<file path="config.mk">
export PLATFORM = ihp-sg13g2
export DESIGN_NAME = switch_debouncer
export DESIGN_NICKNAME = d
export VERILOG_FILES = /design/src/rtl/switch_debouncer_pkg.sv /design/src/rtl/switch_debouncer_sync_2ff.sv /design/src/rtl/switch_debouncer.sv
export SDC_FILE = /design/constraint.sdc
export NUM_CORES = 1
export LEC_CHECK = 0
export BUFFER_PORTS_ARGS = -buffer_cell sg13g2_buf_4
export CORE_AREA = 30 30 93 96
export CTS_CLUSTER_SIZE = 6
export DETAILED_ROUTE_END_ITERATION = 8
export DIE_AREA = 0 0 123 126
export PLACE_DENSITY = 0.89
export RECOVER_POWER = 50
export SYNTH_ARGS = -nofsm -noshare
export SYNTH_HDL_FRONTEND = slang
export SYNTH_SLANG_ARGS = --single-unit
export TNS_END_PERCENT = 5
</file>
<file path="constraint.sdc">
create_clock -name Clock -period 1.4 [get_ports Clock]
set_clock_uncertainty 0.05 [all_clocks]
set_input_delay 0 -clock Clock [delete_from_list [all_inputs] [get_ports Clock]]
set_output_delay 0 -clock Clock [all_outputs]
set_load 0.005 [all_outputs]
</file>
<file path="src/rtl/switch_debouncer_pkg.sv">
// Shared constants and types for the switch debouncer.
// Macro DEBOUNCE_SYNC_EN selects a two-flop input synchronizer.
// Without it, a single sampling flop is used, for inputs already synchronous to Clock.
package switch_debouncer_pkg;

  // Stability counter width for real hardware (about 105 ms at 10 MHz).
  localparam int unsigned DEBOUNCE_WIDTH_DEFAULT = 20;
  // Short width so simulations reach a committed edge quickly.
  localparam int unsigned DEBOUNCE_WIDTH_SIM     = 2;

`ifdef DEBOUNCE_SYNC_EN
  localparam int unsigned DEBOUNCE_SYNC_DEPTH = 2;
`else
  localparam int unsigned DEBOUNCE_SYNC_DEPTH = 1;
`endif

  // Edge event produced when the debounced level commits.
  typedef enum logic [1:0] {
    EdgeNone = 2'b00,
    EdgeRise = 2'b01,
    EdgeFall = 2'b10
  } edge_e;

  // Classify the transition from the current level to the newly committed one.
  function automatic edge_e edge_of(input logic old_lvl, input logic new_lvl);
    if (!old_lvl && new_lvl) begin
      return EdgeRise;
    end else if (old_lvl && !new_lvl) begin
      return EdgeFall;
    end
    return EdgeNone;
  endfunction

endpackage

</file>
<file path="src/rtl/switch_debouncer_sync_2ff.sv">
// Parameterizable-depth flop chain for a single-bit signal.
// Depth 2 is a metastability synchronizer; Depth 1 is a plain sampling flop.
// All stages clear on a synchronous active-high reset.
module sync_2ff #(
  parameter int unsigned Depth = 2
) (
  input  logic clk_i,
  input  logic rst_i,
  input  logic d_i,
  output logic q_o
);

  logic [Depth-1:0] sync_d, sync_q;

  // Shift the input one stage down the chain each cycle.
  always_comb begin
    sync_d    = '0;
    sync_d[0] = d_i;
    for (int i = 1; i < int'(Depth); i++) begin
      sync_d[i] = sync_q[i-1];
    end
  end

  // Chain register with synchronous clear.
  always_ff @(posedge clk_i) begin
    if (rst_i) begin
      sync_q <= '0;
    end else begin
      sync_q <= sync_d;
    end
  end

  assign q_o = sync_q[Depth-1];

endmodule

</file>
<file path="src/rtl/switch_debouncer.sv">
// Switch debouncer: turns a noisy asynchronous pin into a clean level plus
// one-cycle Rise/Fall pulses. The level only changes after the sampled input
// has disagreed with it for 2^Width consecutive enabled cycles.
// Macro DEBOUNCE_SYNC_EN: defined gives a two-flop synchronizer, undefined a
// single sampling flop (one edge less latency).
module switch_debouncer
  import switch_debouncer_pkg::*;
#(
  parameter int unsigned Width = DEBOUNCE_WIDTH_DEFAULT
) (
  input  logic Clock,
  input  logic Reset,
  input  logic Enable,
  input  logic In,
  output logic Out,
  output logic Rise,
  output logic Fall
);

  localparam logic [Width-1:0] CntOne = Width'(1);
  localparam logic [Width-1:0] CntMax = '1;

  logic             in_sync;
  logic [Width-1:0] cnt_d, cnt_q;
  logic             out_d, out_q;
  logic             rise_d, rise_q;
  logic             fall_d, fall_q;
  edge_e            edge_ev;

  sync_2ff #(
    .Depth (DEBOUNCE_SYNC_DEPTH)
  ) u_sync (
    .clk_i (Clock),
    .rst_i (Reset),
    .d_i   (In),
    .q_o   (in_sync)
  );

  // Stability counter and level commit; any agreeing cycle restarts the count.
  always_comb begin
    cnt_d   = cnt_q;
    out_d   = out_q;
    edge_ev = EdgeNone;
    if (in_sync == out_q) begin
      cnt_d = '0;
    end else if (Enable) begin
      if (cnt_q == CntMax) begin
        // Terminal count commits the new level instead of wrapping.
        out_d   = in_sync;
        cnt_d   = '0;
        edge_ev = edge_of(out_q, in_sync);
      end else begin
        cnt_d = cnt_q + CntOne;
      end
    end
  end

  // Edge pulses are registered alongside the level they announce.
  always_comb begin
    rise_d = 1'b0;
    fall_d = 1'b0;
    unique case (edge_ev)
      EdgeRise: rise_d = 1'b1;
      EdgeFall: fall_d = 1'b1;
      default: ;
    endcase
  end

  // State register with synchronous active-high clear.
  always_ff @(posedge Clock) begin
    if (Reset) begin
      cnt_q  <= '0;
      out_q  <= 1'b0;
      rise_q <= 1'b0;
      fall_q <= 1'b0;
    end else begin
      cnt_q  <= cnt_d;
      out_q  <= out_d;
      rise_q <= rise_d;
      fall_q <= fall_d;
    end
  end

  assign Out  = out_q;
  assign Rise = rise_q;
  assign Fall = fall_q;

endmodule

</file>
<file path="ihp-sg13g2_excerpts/config.mk">
# Some lines of ihp-sg13g2/config.mk
# The design's config.mk overrides what is set with ?=.
export DONT_USE_CELLS += \
sg13g2_lgcp_1 \
sg13g2_sighold \
sg13g2_slgcp_1 \
sg13g2_dfrbp_2
export IO_PLACER_V ?= Metal2
export IO_PLACER_H ?= Metal3
export CORE_MARGIN ?= 17.5
export PLACE_DENSITY ?= 0.65
export MIN_ROUTING_LAYER    ?= Metal2
export MAX_ROUTING_LAYER    ?= Metal5
</file>
<file path="ihp-sg13g2_excerpts/tech.lef">
# Some lines of ihp-sg13g2/lef/sg13g2_tech.lef
LAYER Metal1
  TYPE ROUTING ;
  DIRECTION HORIZONTAL ;
  PITCH 0.42 ;
  WIDTH 0.16 ;
END Metal1
LAYER Metal2
  TYPE ROUTING ;
  DIRECTION VERTICAL ;
  PITCH 0.48 ;
  WIDTH 0.20 ;
END Metal2
LAYER Metal3
  TYPE ROUTING ;
  DIRECTION HORIZONTAL ;
  PITCH 0.42 ;
  WIDTH 0.20 ;
END Metal3
LAYER Metal4
  TYPE ROUTING ;
  DIRECTION VERTICAL ;
  PITCH 0.48 ;
  WIDTH 0.20 ;
END Metal4
LAYER Metal5
  TYPE ROUTING ;
  DIRECTION HORIZONTAL ;
  PITCH 0.42 ;
  WIDTH 0.20 ;
END Metal5
# Some lines of ihp-sg13g2/lef/sg13g2_stdcell.lef
SITE CoreSite
  CLASS CORE ;
  SIZE 0.48 BY 3.78 ;
END CoreSite
</file>
<file path="ihp-sg13g2_excerpts/setRC.tcl">
# Some lines of ihp-sg13g2/setRC.tcl
# Resistance in kohm and capacitance in pF, per um of wire. Final timing uses extracted values instead.
set_layer_rc -layer Metal2 -resistance 2.53519E-03 -capacitance 1.69121E-04
set_layer_rc -layer Metal3 -resistance 1.54329E-03 -capacitance 1.82832E-04
set_layer_rc -layer Metal4 -resistance 6.31424E-04 -capacitance 1.66454E-04
set_layer_rc -layer Metal5 -resistance 6.84051E-04 -capacitance 8.57431E-05
set_wire_rc -signal -resistance 2.07259E-03 -capacitance 1.73072E-04
set_wire_rc -clock -resistance 2.48603E-03 -capacitance 1.44812E-04
</file>
<file path="ihp-sg13g2_excerpts/cells.lib">
/* Parts of the Liberty data used for synthesis and timing (excerpt, values as in the source). It
   holds, for a selection of cell families, the type with the most instances after synthesis of run
   1. Some cells of the worst setup path after synthesis of run 1 are included. Some of that path's
   arcs have their delay table, with only the index points near the path's slews and loads. The
   other tables are samples, cut to their first index points. Other cells, attributes and tables are
   omitted. */
/* ihp-sg13g2/lib/sg13g2_stdcell_typ_1p20V_25C.lib */
library (sg13g2_stdcell_typ_1p20V_25C) {
  delay_model : table_lookup;
  capacitive_load_unit (1,pf);
  leakage_power_unit : "1pW";
  time_unit : "1ns";
  voltage_unit : "1V";
  nom_temperature : 25;
  nom_voltage : 1.2;
  operating_conditions (sg13g2_stdcell_typ_1p20V_25C) {
    process : 1;
    temperature : 25;
    voltage : 1.2;
  }
  lu_table_template (TIMING_DELAY_7x7ds1) {
    variable_1 : input_net_transition;
    variable_2 : total_output_net_capacitance;
  }
  power_lut_template (passive_POWER_7x1ds1) {
    variable_1 : input_transition_time;
  }
  cell (sg13g2_buf_1) {
    area : 7.2576;
    pin (X) {
      direction : "output";
      function : "A";
      max_capacitance : 0.3;
      timing () {
        related_pin : "A";
        timing_sense : positive_unate;
        timing_type : combinational;
        cell_fall (TIMING_DELAY_7x7ds1) {
          index_1 ("0.0186, 0.0966");
          index_2 ("0.0234, 0.039, 0.0648");
          values ( \
            "0.107891, 0.142774, 0.200168", \
            "0.142136, 0.177085, 0.234525" \
          );
        }
      }
    }
    pin (A) {
      direction : "input";
      capacitance : 0.00226339;
    }
  }
  cell (sg13g2_dfrbpq_1) {
    area : 48.9888;
    cell_leakage_power : 510.516;
    pin (Q) {
      direction : "output";
      function : "IQ";
      max_capacitance : 0.3;
      timing () {
        related_pin : "CLK";
        timing_sense : non_unate;
        timing_type : rising_edge;
        cell_rise (TIMING_DELAY_7x7ds1) {
          index_1 ("0.0186, 0.0966");
          index_2 ("0.001, 0.0234");
          values ( \
            "0.156312, 0.221556", \
            "0.193883, 0.259702" \
          );
        }
      }
    }
    pin (CLK) {
      direction : "input";
      capacitance : 0.00276968;
      internal_power () {
        rise_power (passive_POWER_7x1ds1) {
          index_1 ("0.0186, 0.0966, 0.174");
          values ( \
            "0.0110468, 0.0106605, 0.0106869" \
          );
        }
      }
    }
    pin (D) {
      direction : "input";
      capacitance : 0.00141962;
    }
    pin (RESET_B) {
      direction : "input";
      capacitance : 0.00508666;
    }
    ff (IQ,IQN) {
      clear : "RESET_B'";
      clocked_on : "CLK";
      next_state : "D";
    }
  }
  cell (sg13g2_inv_1) {
    area : 5.4432;
    cell_leakage_power : 63.0032;
    pin (Y) {
      direction : "output";
      function : "!(A)";
      max_capacitance : 0.3;
    }
    pin (A) {
      direction : "input";
      capacitance : 0.00286745;
    }
  }
  cell (sg13g2_nand2_1) {
    area : 7.2576;
    cell_leakage_power : 81.2456;
    pin (Y) {
      direction : "output";
      function : "!(A*B)";
      max_capacitance : 0.3;
    }
    pin (A) {
      direction : "input";
      capacitance : 0.00288593;
    }
    pin (B) {
      direction : "input";
      capacitance : 0.00297812;
    }
  }
  cell (sg13g2_nand4_1) {
    area : 10.8864;
    pin (Y) {
      direction : "output";
      function : "!(A*B*C*D)";
      max_capacitance : 0.3;
      timing () {
        related_pin : "B";
        timing_sense : negative_unate;
        timing_type : combinational;
        cell_fall (TIMING_DELAY_7x7ds1) {
          index_1 ("0.0186, 0.0966, 0.174");
          index_2 ("0.001, 0.0234");
          values ( \
            "0.0712232, 0.249198", \
            "0.0971045, 0.281225", \
            "0.115536, 0.311595" \
          );
        }
      }
    }
    pin (A) {
      direction : "input";
      capacitance : 0.00287103;
    }
    pin (B) {
      direction : "input";
      capacitance : 0.00301034;
    }
    pin (C) {
      direction : "input";
      capacitance : 0.00302907;
    }
    pin (D) {
      direction : "input";
      capacitance : 0.00299934;
    }
  }
  cell (sg13g2_nor2_1) {
    area : 7.2576;
    cell_leakage_power : 82.9235;
    pin (Y) {
      direction : "output";
      function : "!(A+B)";
      max_capacitance : 0.3;
    }
    pin (A) {
      direction : "input";
      capacitance : 0.00304068;
    }
    pin (B) {
      direction : "input";
      capacitance : 0.00291906;
    }
  }
  cell (sg13g2_or3_1) {
    area : 12.7008;
    pin (X) {
      direction : "output";
      function : "(A+B+C)";
      max_capacitance : 0.3;
      timing () {
        related_pin : "B";
        timing_sense : positive_unate;
        timing_type : combinational;
        cell_fall (TIMING_DELAY_7x7ds1) {
          index_1 ("0.0186, 0.0966");
          index_2 ("0.001, 0.0234");
          values ( \
            "0.128107, 0.203094", \
            "0.156272, 0.231527" \
          );
        }
      }
    }
    pin (A) {
      direction : "input";
      capacitance : 0.00259423;
    }
    pin (B) {
      direction : "input";
      capacitance : 0.00252763;
    }
    pin (C) {
      direction : "input";
      capacitance : 0.00240308;
    }
  }
  cell (sg13g2_xnor2_1) {
    area : 14.5152;
    cell_leakage_power : 194.767;
    pin (Y) {
      direction : "output";
      function : "!(A^B)";
      max_capacitance : 0.3;
    }
    pin (A) {
      direction : "input";
      capacitance : 0.00562179;
    }
    pin (B) {
      direction : "input";
      capacitance : 0.00508831;
    }
  }
}
</file>
Word level (Yosys, flattened, before mapping)
Cells that the tools add are included.
{ "word_totals": {"mem_bits_ro": 0, "elab_cells": 31, "latch_bits": 0, "ramBits": 0, "n_memories": 0, "input_bits": 4, "output_inout_bits": 3, "regBits": 24} }
{ "op_classes": {"div": 0, "n_reduce_logical": 6, "n_eq_ne": 4, "n_mux": 14, "bitwise_logic": 1, "magnitude_cmp": 0, "addsub": 1, "shifts": 0, "n_mul": 0} }
{ "op_table": {"columns": ["cell", "count"], "rows": [
  ["$add 20x1->20 const B", 1],
  ["$eq 20x20->1 const B", 1],
  ["$mux 20", 1],
  ["$mux 2", 6],
  ["$mux 1", 7],
  ["$reduce_and 3->1", 1],
  ["$eq 2x1->1 const B", 1],
  ["$eq 2x2->1 const B", 1],
  ["$logic_and 1x1->1", 2],
  ["$logic_not 1->1", 2],
  ["$reduce_or 2->1", 1],
  ["$eq 1x1->1", 1],
  ["$not 1->1", 1]
]} }

Logic depth before layout (Yosys ltp)
Gate-level depths: netlist of run 1.
{ "logic_depth": {"depth_word": 13, "depth_mapped": 6, "mapped_depth_nobuf": 4} }

Hierarchy
A second synthesis of run 1 with hierarchy kept.
{ "unflattened": {"cells_unflattened": 128, "area_unflattened_um2": 2226.3} }
{ "by_module_without_submodules": {"columns": ["mod", "area_per_inst_um2", "cells_per_inst", "n_inst", "seq_area_each_um2"], "rows": [
  ["switch_debouncer", 2157.3, 125, 1, 1126.7],
  ["sync_2ff", 68.9, 3, 1, 49.0]
]} }

Least setup slack after synthesis of run 1
No wires, ideal clock.
{ "synth_timing": {"path_kind": "flip-flop to flip-flop", "from": "register cnt_q[0]", "to": "register cnt_q[18]", "stages_incl_launch_ff": 7, "slack_ns": 0.351, "t_arrival_ns": 0.873, "required_ns": 1.224, "cell_sequence": "dfrbpq_1 -> nand4_1 -> buf_1 -> or3_1 -> buf_4 -> or3_1 -> a21oi_1"} }
{ "synth_between": {"elab_chain_cells": 2} }
{ "synth_rtl": {"columns": ["item", "line_no", "text"], "rows": [
  ["start: declaration", "switch_debouncer.sv:24", "logic [Width-1:0] cnt_d, cnt_q;"],
  ["start signal: assignment", "switch_debouncer.sv:77", "cnt_q <= cnt_d;"],
  ["$add 20x1->20 or $eq 20x20->1 (tied branches)", "switch_debouncer.sv:53, switch_debouncer.sv:47", null],
  ["$mux 20 (*)", "switch_debouncer.sv:47", "if (cnt_q == CntMax) begin"]
]} }
Mark *: on every way between the ends. The rest lies on a longest branch, timed or not.
A chain may end at the register's enable or synchronous reset.

Worst setup path in the final report of run 1
{ "layout_timing": {"from": "register cnt_q[10]", "to": "register rise_q (netlist: Rise)"} }
{ "layout_between": {"elab_chain_cells": 6} }
{ "layout_rtl": {"columns": ["item", "line_no", "text"], "rows": [
  ["$eq 20x20->1", "switch_debouncer.sv:47", null],
  ["$mux 2", "switch_debouncer.sv:47", null],
  ["$mux 2", "switch_debouncer.sv:46", "end else if (Enable) begin"],
  ["$mux 2", "switch_debouncer.sv:44", "if (in_sync == out_q) begin"],
  ["$eq 2x1->1", "switch_debouncer.sv:62", "unique case (edge_ev)"],
  ["$mux 1", "switch_debouncer.sv:62", null],
  ["end signal: assignment", "switch_debouncer.sv:79", "rise_q <= rise_d;"],
  ["end: declaration", "switch_debouncer.sv:26", "logic rise_d, rise_q;"]
]} }
Every way passes these cells.

The excerpt's cells in the synthesized netlist of run 1
{ "synth_cells_by_type": {"columns": ["cell", "count", "total_area_um2"], "rows": [
  ["dfrbpq_1", 24, 1175.7],
  ["nor2_1", 13, 94.3],
  ["xnor2_1", 9, 130.6],
  ["nand2_1", 9, 65.3],
  ["inv_1", 8, 43.5],
  ["nand4_1", 6, 65.3],
  ["or3_1", 4, 50.8],
  ["buf_1", 2, 14.5],
  ["other types (18)", 56, 604.2],
  ["total", 131, 2244.4]
]} }

Worst setup path after synthesis of run 1, arc by arc
No wires, ideal clock.
{ "synth_launch": {"path_kind": "flip-flop to flip-flop", "launch_clock_arrival_ns": 0.0000} }
{ "synth_path_arcs": {"columns": ["cell", "arc", "edge_in_out", "in_slew_ns", "load_pF", "cell_delay_ns"], "rows": [
  ["dfrbpq_1", "CLK->Q", "rise->rise", 0.0000, 0.0170, 0.1937],
  ["nand4_1", "B->Y", "rise->fall", 0.0784, 0.0022, 0.1011],
  ["buf_1", "A->X", "fall->fall", 0.0698, 0.0234, 0.1304],
  ["or3_1", "B->X", "fall->fall", 0.0802, 0.0036, 0.1589],
  ["buf_4", "A->X", "fall->fall", 0.0396, 0.0205, 0.0861],
  ["or3_1", "B->X", "fall->fall", 0.0312, 0.0030, 0.1394],
  ["a21oi_1", "A2->Y", "fall->rise", 0.0352, 0.0014, 0.0634]
]} }
{ "synth_path_end": {"t_arrival_ns": 0.8729, "required_ns": 1.2239, "slack_ns": 0.3510} }

==> impl_metrics.toml, run 1 <==
[run_status]
outcome = "finished clean"

[layout]
multiInputGateArea_um2 = 961.6
antenna-diode-count = 0
layout-drive-gt1-share = 0.04762
stdcell_area_um2 = 2589
nNetsFinal = 174
fill_cells = 207
final-seq-area_um2 = 1176
syn_to_final_growth_pct = 15.36

[yosys]
synth_top_cell_by_area = "dfrbpq_1"
synth_area_leaders = "dfrbpq_1 52%, xnor2_1 5.8%, nor2_1 4.2%"
synth_seq_cells = 24
syn_area_um2 = 2244
ys_seq_area_frac = 0.5238
synth_warnings = 1
avgSynthCellArea_um2 = 17.13
synth_cells = 131
yosys.cell_types.count = 26
synth_top_area_frac = 0.5238

[sta]
fin_crit_ns = 1.226
clock.fmax_mhz = 815.6
setup_viol = 0
fin_crit_sh = 0.8758
finalMaxSlewViolations = 0
rsz0062_at_grt = "false"
setup_tns_ns = 0
max_slew.worst_pin.slew_ns = 0.2651
maxSlewHeadroom = 0.8943
hold_viol = 0
drv_fanout = 0

[floorplan]
die_y_um = 126
ios = 7
coreArea_um2 = 4010
core.rowCount = 17
num_tap_cells = 0
die_width_um = 123
die_area_um2 = 15500
initial_core_util = 0.5597

[place]
dp_hpwl_um = 2437
gp_congestion = 0.4842
port_buffers = 6
dpl_cell_area_um2 = 2478

[grt]
antenna_found_initial = 0
overflow = 0
grt_max_degree = 9
grt_pass1_wl_um = 5256
grt_usage = 0.02944
grt_pass1_vias = 945

[worst_setup_path]
worst_ep_required_time_ns = 1.41
startpoint_type = "flip-flop"
cp.arrival_ns = 1.23
cp_max_fo = 7
crit_type = "reg2reg"
endpoint_kind = "flip-flop"

[clock_network]
cts_root_buffer = "buf_2"
numCtsBuffers = 5
cts_tree = "done"
clockBufferDepth = 2
clock_sinks = 24
cts_resized = 0
clk_pin_slew_worst_paths_ns = 0.07
clk_latency_ns = 0.20
htreeDepth = 2

[routing]
wirelength_um = 3114
ant_nets = 0
routed_via_density = 5.488
drc_errors = 0
first_pass_iters = 4
drtIter0Drc = 77
vias = 922
wl_per_cell_um = 18.54

[run]
maxCapViolations = 0

[power]
irDropWorstVdd_v = 0.002879
pwr-share-comb = 0.026
cellLeakagePower_uw = 0.09675
p_switching_uw = 152.7
pwr-share-seq = 0.797
intPower_uw = 1006
swShare = 0.1318
p_clk_frac = 0.178
p_per_area_nw_per_um2 = 447.4

[worst_hold_path]
hold_class = "in2reg"
cell type report:
| type | instances | share of cell area |
|---|---|---|
| sequential | 24 | 0.4541 |
| multi-input combinational | 92 | 0.3714 |
| timing repair buffer | 15 | 0.07288 |
| tie | 24 | 0.06727 |
| clock buffer | 5 | 0.01752 |
| inverter | 8 | 0.01682 |
flip-flops by register name, summed over array words and instances (netlist names):
name / cells
u_sync.q_o: 1
cnt_q: 20
Out: 1
Fall: 1
Rise: 1
kinds of logic (layout without fill, tap and decap cells):
kind of cell | count (synthesis) | after routing | synth area share
other | 1 | 24 | 0.003234
and+or+nand+nor | 64 | 64 | 0.2805
DFF | 24 | 24 | 0.5238
AOI/OAI and AO/OA | 15 | 15 | 0.06386
xor gates and xnor gates | 13 | 13 | 0.08407
buffers and inverters | 14 | 28 | 0.04446
synthesized netlist by cell type (all sizes together):
cell    instances
and4            4
nand2           9
nor3            6
buf             6
nor4            4
and3            2
a21o            2
or2             1
xnor2           9
xor2            4
or3             4
a21oi           6
nor2b           1
inv             8
or4             3
nor2           13
dfrbpq         24
nand3           8
o21ai           7
nand4           6
tiehi           1
nand3b          1
and2            2
timing repair:
item | CTS | global route
setup buffers | 0 | 0
endpoints found under the hold margin | 8 | 0
hold buffers | 4 | 0
per-layer routing:
metal   vias up  share of wire  routed length [um]  GRT usage
Metal2      371           0.60                1860    0.08007
Metal1      529              -                   -          -
Metal4        0          0.025                  79          0
Metal3       22           0.38                1174    0.04255
Metal5        -              0                   0          0
worst max-delay path, stage by stage, from the launching register on:
cell and delay (ns):
dfrbpq_1 0.23, and4_1 0.26, buf_1 0.13, and4_1 0.19, nand2_1 0.09, nor4_1 0.13
through the flow:
stage | util | cells | power [uW] | hold WS (ns) | setup WS, ns
6_report | 0.6457 | 168 | 1158 | 0.2619 | 0.1739
5_1_grt | 0.6457 | 168 | 1190 | 0.2498 | 0.04304
4_1_cts | 0.6457 | 168 | 1167 | 0.2534 | 0.1616
3_5_place_dp | 0.6181 | 159 | 962.9 | 0.1080 | 0.1949
3_3_place_gp | 0.6181 | 159 | 962.1 | 0.1039 | 0.2641
2_1_floorplan | - | 154 | 954.0 | 0.002717 | 0.3510
worst paths after layout:
| check | start | end | slack (ns) | depth (start not counted) |
|---|---|---|---|---|
| setup / recovery | cnt_q[10] | Rise | 0.17 | 5 |
| hold / removal | Reset | Out | 0.26 | 3 |
| setup reg to reg | cnt_q[10] | Rise | 0.17 | 5 |
| hold reg to reg | Out | Rise | 0.26 | 1 |
power by group through the flow:
stage | sequential, uW | clock (uW) | combinational, uW
2_1_floorplan | 940 | 0 | 13.6
3_3_place_gp | 941 | 0 | 21.6
3_5_place_dp | 941 | 0 | 22.2
4_1_cts | 922 | 216 | 29.0
5_1_grt | 920 | 237 | 32.5
6_report | 923 | 206 | 29.6
cell usage in the layout, fill, tap and decap left out, drive strengths merged:
master       synthesis  layout
nand3                8       8
nand3b               1       1
or3                  4       4
dlygate4sd3          0       4
or4                  3       3
tiehi                1      24
nor2b                1       1
and3                 2       2
or2                  1       1
nand4                6       6
xor2                 4       4
nor3                 6       6
nand2                9       9
a21o                 2       2
dlygate4sd2          0       4
xnor2                9       9
a21oi                6       6
o21ai                7       7
inv                  8       8
and2                 2       2
and4                 4       4
nor2                13      13
nor4                 4       4
dfrbpq              24      24
buf                  6      12
(Power assumes the default switching activity.)
==> inputs of run 2 (changes only) <==
Settings changed: SETUP_SLACK_MARGIN from default to 0.3, SYNTH_HIERARCHICAL from default to 1.
==> run 2 against run 1 <==
Wire length increased by 15%. Sequential share of layout area fell by 0.59 points. Global-route usage increased by 0.35 points. Hold slack worse by 0.21 ns. Non-clock buffer count grew 6. Critical path depth is 1 higher. Synthesized cell count decreased by 2.3%. Clock power increased by 15%.
==> impl_metrics.toml, run 2 <==
[sta]
fin_crit_sh = 0.7878
maxSlewHeadroom = 0.9174
setup_viol = 0
fin_crit_ns = 1.103
rsz0062_at_grt = "true"
setup_tns_ns = 0
drv_fanout = 0
hold_viol = 0
max_slew.worst_pin.slew_ns = 0.2070
fin_hold_ws_ns = 0.05663
clock.fmax_mhz = 906.7
finalMaxSlewViolations = 0

[yosys]
avgSynthCellArea_um2 = 17.39
syn_area_um2 = 2226
synth_seq_cells = 24
synth_top_cell_by_area = "dfrbpq_1"
ys_seq_area_frac = 0.5281
synth_warnings = 4
synth_flop_cell = "dfrbpq_1"
yosys.cell_types.count = 24
synth_most_common_cell = "dfrbpq_1"
yosys-top-cells-count = "24 x dfrbpq_1, 16 x nor2_1, 8 x nand2_1, 8 x nand3_1"
synth_area_leaders = "dfrbpq_1 53%, nor2_1 5.2%, xor2_1 4.6%"
synth_top_area_frac = 0.5281
synth_cells = 128

[worst_setup_path]
r2r_end = "cnt_q[18]"
crit_path_cell_trace = "and4_1 > nand4_1 > buf_1 > buf_1 > nor3_2 > mux2_1"
r2r_cells = 6
startpoint_type = "flip-flop"
cp_common_cell = "buf_1"
cp.arrival_ns = 1.16
worst_ep_required_time_ns = 1.46
cp_max_fo = 4
slowest_stage = "dfrbpq_1"
crit_type = "reg2reg"
reg2reg_slack_ns = 0.30
endpoint_kind = "flip-flop"
r2r_start = "cnt_q[1]"
cpPeakStageDelay_ns = 0.20

[floorplan]
core.rowCount = 17
die_area_um2 = 15500
num_tap_cells = 0
die_width_um = 123
ios = 7
die_y_um = 126
initial_core_util = 0.5552
coreArea_um2 = 4010

[worst_hold_path]
hold_class = "in2reg"
hp-start = "Enable"
min_to = "cnt_q[11]"
holdPathStages = 5

[power]
irDropWorstVdd_v = 0.003992
cellLeakagePower_uw = 0.09459
intPower_uw = 1029
pwr-share-comb = 0.026
p_switching_uw = 161.6
finalPower_uw = 1191
p_per_area_nw_per_um2 = 447.6
pwr-share-seq = 0.775
p_clk_frac = 0.199
swShare = 0.1357

[layout]
fin_util = 0.6633
top_register = "cnt_q"
stdcell_area_um2 = 2660
antenna-diode-count = 0
nNetsFinal = 177
largest_reg_flops = 20
layout_common_cells = "24 x tiehi, 16 x nor2_1, 15 x dfrbpq_1, 15 x buf_1, 9 x dfrbpq_2"
syn_to_final_growth_pct = 19.48
layout-drive-gt1-share = 0.1207
final_common_cell = "tiehi"

[routing]
routed_via_density = 5.966
wirelength_um = 3574
dr_wl_metal4_um = 267
vias = 1038
ant_nets = 0
drc_errors = 0
wl_metal2_um = 2045
drtIter0Drc = 144
wl_per_cell_um = 20.54
wl_metal3_um = 1260
first_pass_iters = 4

[grt]
overflow = 0
antenna_found_initial = 0
grt_pass1_vias = 943
grt_max_degree = 9
grt_usage = 0.03292
grt_pass1_wl_um = 5680

[clock_network]
clockBufferDepth = 2
clock_sinks = 24
cts_root_buffer = "buf_2"
cts_tree = "done"
htreeDepth = 2
numCtsBuffers = 5
clk_pin_slew_worst_paths_ns = 0.08
clk_latency_ns = 0.21

[run_status]
outcome = "finished clean"

[place]
dp_hpwl_um = 2516
gp_congestion = 0.4776
port_buffers = 6
dpl_cell_area_um2 = 2468

[run]
maxCapViolations = 0
==> run 2: routing by layer <==
| metal | GRT usage | vias to the layer above | part of all wire |
|---|---|---|---|
| Metal5 | 0 | - | 0 |
| Metal4 | 0.0008963 | 0 | 0.075 |
| Metal3 | 0.04120 | 52 | 0.35 |
| Metal2 | 0.09710 | 456 | 0.57 |
| Metal1 | - | 530 | - |
==> run 2: how the worst max path moves through the flow <==
stage                endpoint  depth (start not counted)       from
global route         cnt_q[7]                          5        Out
floorplan           cnt_q[15]                          7   cnt_q[1]
global placement    cnt_q[18]                          4  cnt_q[10]
CTS                      Fall                          4   cnt_q[9]
detailed placement  cnt_q[18]                          4  cnt_q[10]
finish              cnt_q[18]                          6   cnt_q[1]
==> run 2: cell families after synthesis <==
| group | Yosys count | share of synthesized area |
|---|---|---|
| mux | 2 | 0.01630 |
| xor+xnor | 13 | 0.08476 |
| compound gates | 12 | 0.04890 |
| flops | 24 | 0.5281 |
| other cells | 2 | 0.006520 |
| buf+inv | 11 | 0.03830 |
| simple gates | 64 | 0.2771 |
==> run 2: critical path: cells and delay by family (launching register included) <==
kind / cells / cell delay (ns)
simple gates: 3 / 0.38
flops: 1 / 0.20
buf+inv: 2 / 0.21
mux: 1 / 0.18
==> run 2: repair_timing <==
| item | 4_1_cts | 5_1_grt |
|---|---|---|
| endpoints found under the hold margin | 7 | 0 |
| pin swaps | 2 | 1 |
| hold buffers | 3 | 0 |
| endpoints found under the setup margin | 10 | 18 |
| setup buffers | 5 | 1 |
| gates resized for setup | 8 | 7 |
==> run 2: power groups by stage <==
stage                     combinational, uW  clock (uW)  sequential [uW]
after floorplan                        14.4           0              941
after CTS                              29.8         245              921
final                                  30.9         237              923
after detailed placement               23.8           0              941
after global placement                 23.0           0              941
after global routing                   34.5         266              920
==> run 2: final cells by class <==
class | instances | area [um^2]
fill | 199 | 1350
sequential | 24 | 1192
multi-input combinational | 91 | 970.7
timing repair buffer | 21 | 223.2
tie | 24 | 174.2
clock buffer | 8 | 67.13
inverter | 6 | 32.66
==> run 2: stage by stage <==
stage          setup WS [ns]  cells
6_report              0.2971    174
3_3_place_gp          0.2646    157
5_1_grt               0.2100    174
3_5_place_dp          0.2252    157
4_1_cts               0.2995    173
2_1_floorplan         0.2983    150
==> inputs of run 3 (changes only) <==
Settings changed: CORE_AREA 30 30 93 96 to default, CORE_MARGIN from default to 30, CORE_UTILIZATION from default to 53, DIE_AREA 0 0 123 126 to default, PLACE_DENSITY 0.89 to 0.87.
Clock period 1.4 ns to 0.89 ns, I/O delays scaled along.
==> run 3 against run 2 <==
The flow now finishes with violations (negative hold slack, negative setup slack). Maximum frequency up 0.20%. Largest power group unchanged. Utilization up 3.2 points. Largest cell class unchanged. Critical path type unchanged. Hold slack worse by 0.14 ns.
==> impl_metrics.toml, run 3 (synthesized netlist as in run 2, its figures left out) <==
[layout]
antenna-diode-count = 0
layout_common_cells = "29 x buf_1, 24 x tiehi, 20 x dfrbpq_1, 15 x nor2_1, 8 x nand3_1"
syn_to_final_growth_pct = 29.18
fin_util = 0.6958
largest_reg_flops = 20
final_common_cell = "buf_1"
final-seq-area_um2 = 1183
layout-drive-gt1-share = 0.1458
fill_cells = 193
nNetsFinal = 195
multiInputGateArea_um2 = 996.1
top_register = "cnt_q"

[routing]
wirelength_um = 3970
routed_via_density = 5.672
drtIter0Drc = 85
dr_wl_metal4_um = 366
wl_per_cell_um = 20.68
first_pass_iters = 4
ant_nets = 0
drc_errors = 0
wl_metal3_um = 1355
vias = 1089
wl_metal2_um = 2248

[clock_network]
cts_tree = "done"
hold_buffers = 1
htreeDepth = 2
clk_pin_slew_worst_paths_ns = 0.07
clk_latency_ns = 0.21
numCtsBuffers = 5
cts_root_buffer = "buf_2"
clockBufferDepth = 2
clock_sinks = 24

[run_status]
violations = "negative hold slack, negative setup slack"
outcome = "finished with violations"

[floorplan]
coreArea_um2 = 4133
num_tap_cells = 0
core.rowCount = 17
die_area_um2 = 15580
die_width_um = 124.8
ios = 7
die_y_um = 124.8
initial_core_util = 0.5386

[power]
cellLeakagePower_uw = 0.09344
finalPower_uw = 1885
irDropWorstVdd_v = 0.006195
p_per_area_nw_per_um2 = 655.5

[grt]
antenna_found_initial = 0
grt_usage = 0.03589
grt_max_degree = 9
grt_pass1_vias = 1068
overflow = 0
grt_pass1_wl_um = 6278

[sta]
maxSlewHeadroom = 0.9299
fin_crit_ns = 1.101
rsz0062_at_grt = "true"
fin_hold_ws_ns = -0.08292
hold_viol = 2
fin_crit_sh = 1.237
clock.fmax_mhz = 908.5
setup_viol = 22
layout_setup_ws_ns = -0.2107
max_slew.worst_pin.slew_ns = 0.1757
finalMaxSlewViolations = 0
drv_fanout = 0

[run]
maxCapViolations = 0

[place]
port_buffers = 6
dp_hpwl_um = 3074
gp_congestion = 0.4680
place_ws_ns = -0.2132

[worst_setup_path]
startpoint = "cnt_q[7]"
endpoint = "Rise"
cp.arrival_ns = 1.11
r2r_cells = 5
crit_type = "reg2reg"
r2r_start = "cnt_q[7]"
worst_ep_required_time_ns = 0.90
r2r_end = "Rise"
startpoint_type = "flip-flop"
reg2reg_slack_ns = -0.21
cp_max_fo = 5
endpoint_kind = "flip-flop"

[worst_hold_path]
hold_class = "in2reg"
-- run 3: cell count changes in the layout (fill, tap and decap cells not counted), sizes merged --
cell,change
dlygate4sd3,-2
dlygate4sd2,-2
buf,+22
-- run 3: metal layers --
metal | global-route usage | part of all wire | vias to the layer above
Metal1 | - | - | 570
Metal3 | 0.04665 | 0.34 | 63
Metal2 | 0.09985 | 0.57 | 456
Metal5 | 0 | 0 | -
Metal4 | 0.003829 | 0.092 | 0
-- run 3: worst max-delay path, stage by stage, from the launching register on --
cell,delay (ns)
dfrbpq_1,0.20
and4_1,0.16
nand4_1,0.12
buf_4,0.11
or3_1,0.19
nor4_2,0.12
-- run 3: area by class of cell --
class,instances,area share
Inverter,6,0.01136
Clock buffer,8,0.02334
Timing Repair Buffer,39,0.1470
Tie cell,24,0.06057
Sequential cell,24,0.4114
Multi-Input combinational cell,91,0.3464
-- run 3: worst min path at each step --
stage | start | end | slack [ns] | cells after the start
after floorplan | Reset | u_sync/q_o | 0.0004 | 1
after global routing | Reset | Fall | -0.1 | 2
after detailed placement | Reset | u_sync/q_o | 0.11 | 2
after global placement | Reset | u_sync/q_o | 0.11 | 2
final | Reset | Fall | -0.08 | 2
after CTS | Reset | Fall | -0.09 | 2
-- run 3: per-stage QoR --
| stage | setup TNS, ns | cells | hold slack (ns) | area [um^2] |
|---|---|---|---|---|
| final | -2.866 | 192 | -0.08292 | 2876 |
| after global routing | -4.299 | 192 | -0.09958 | 2876 |
| after CTS | -2.918 | 192 | -0.08637 | 2809 |
| after detailed placement | -2.540 | 183 | 0.1129 | 2702 |
| after global placement | -1.807 | 183 | 0.1050 | 2702 |
| after floorplan | -2.519 | 150 | 0.0004034 | 2408 |
-- run 3: what timing repair did --
action | in CTS | in global routing
setup buffers | 0 | 0
gates resized for setup | 3 | 11
pin swaps | 2 | 3
hold endpoints to repair | 5 | 4
endpoints found under the setup margin | 24 | 24
-- run 3: where the power goes --
part           switching, uW  total (uW)  internal (uW)
registers               1.82        1450           1450
logic                   32.2        58.3           26.1
clock network            226         376            150
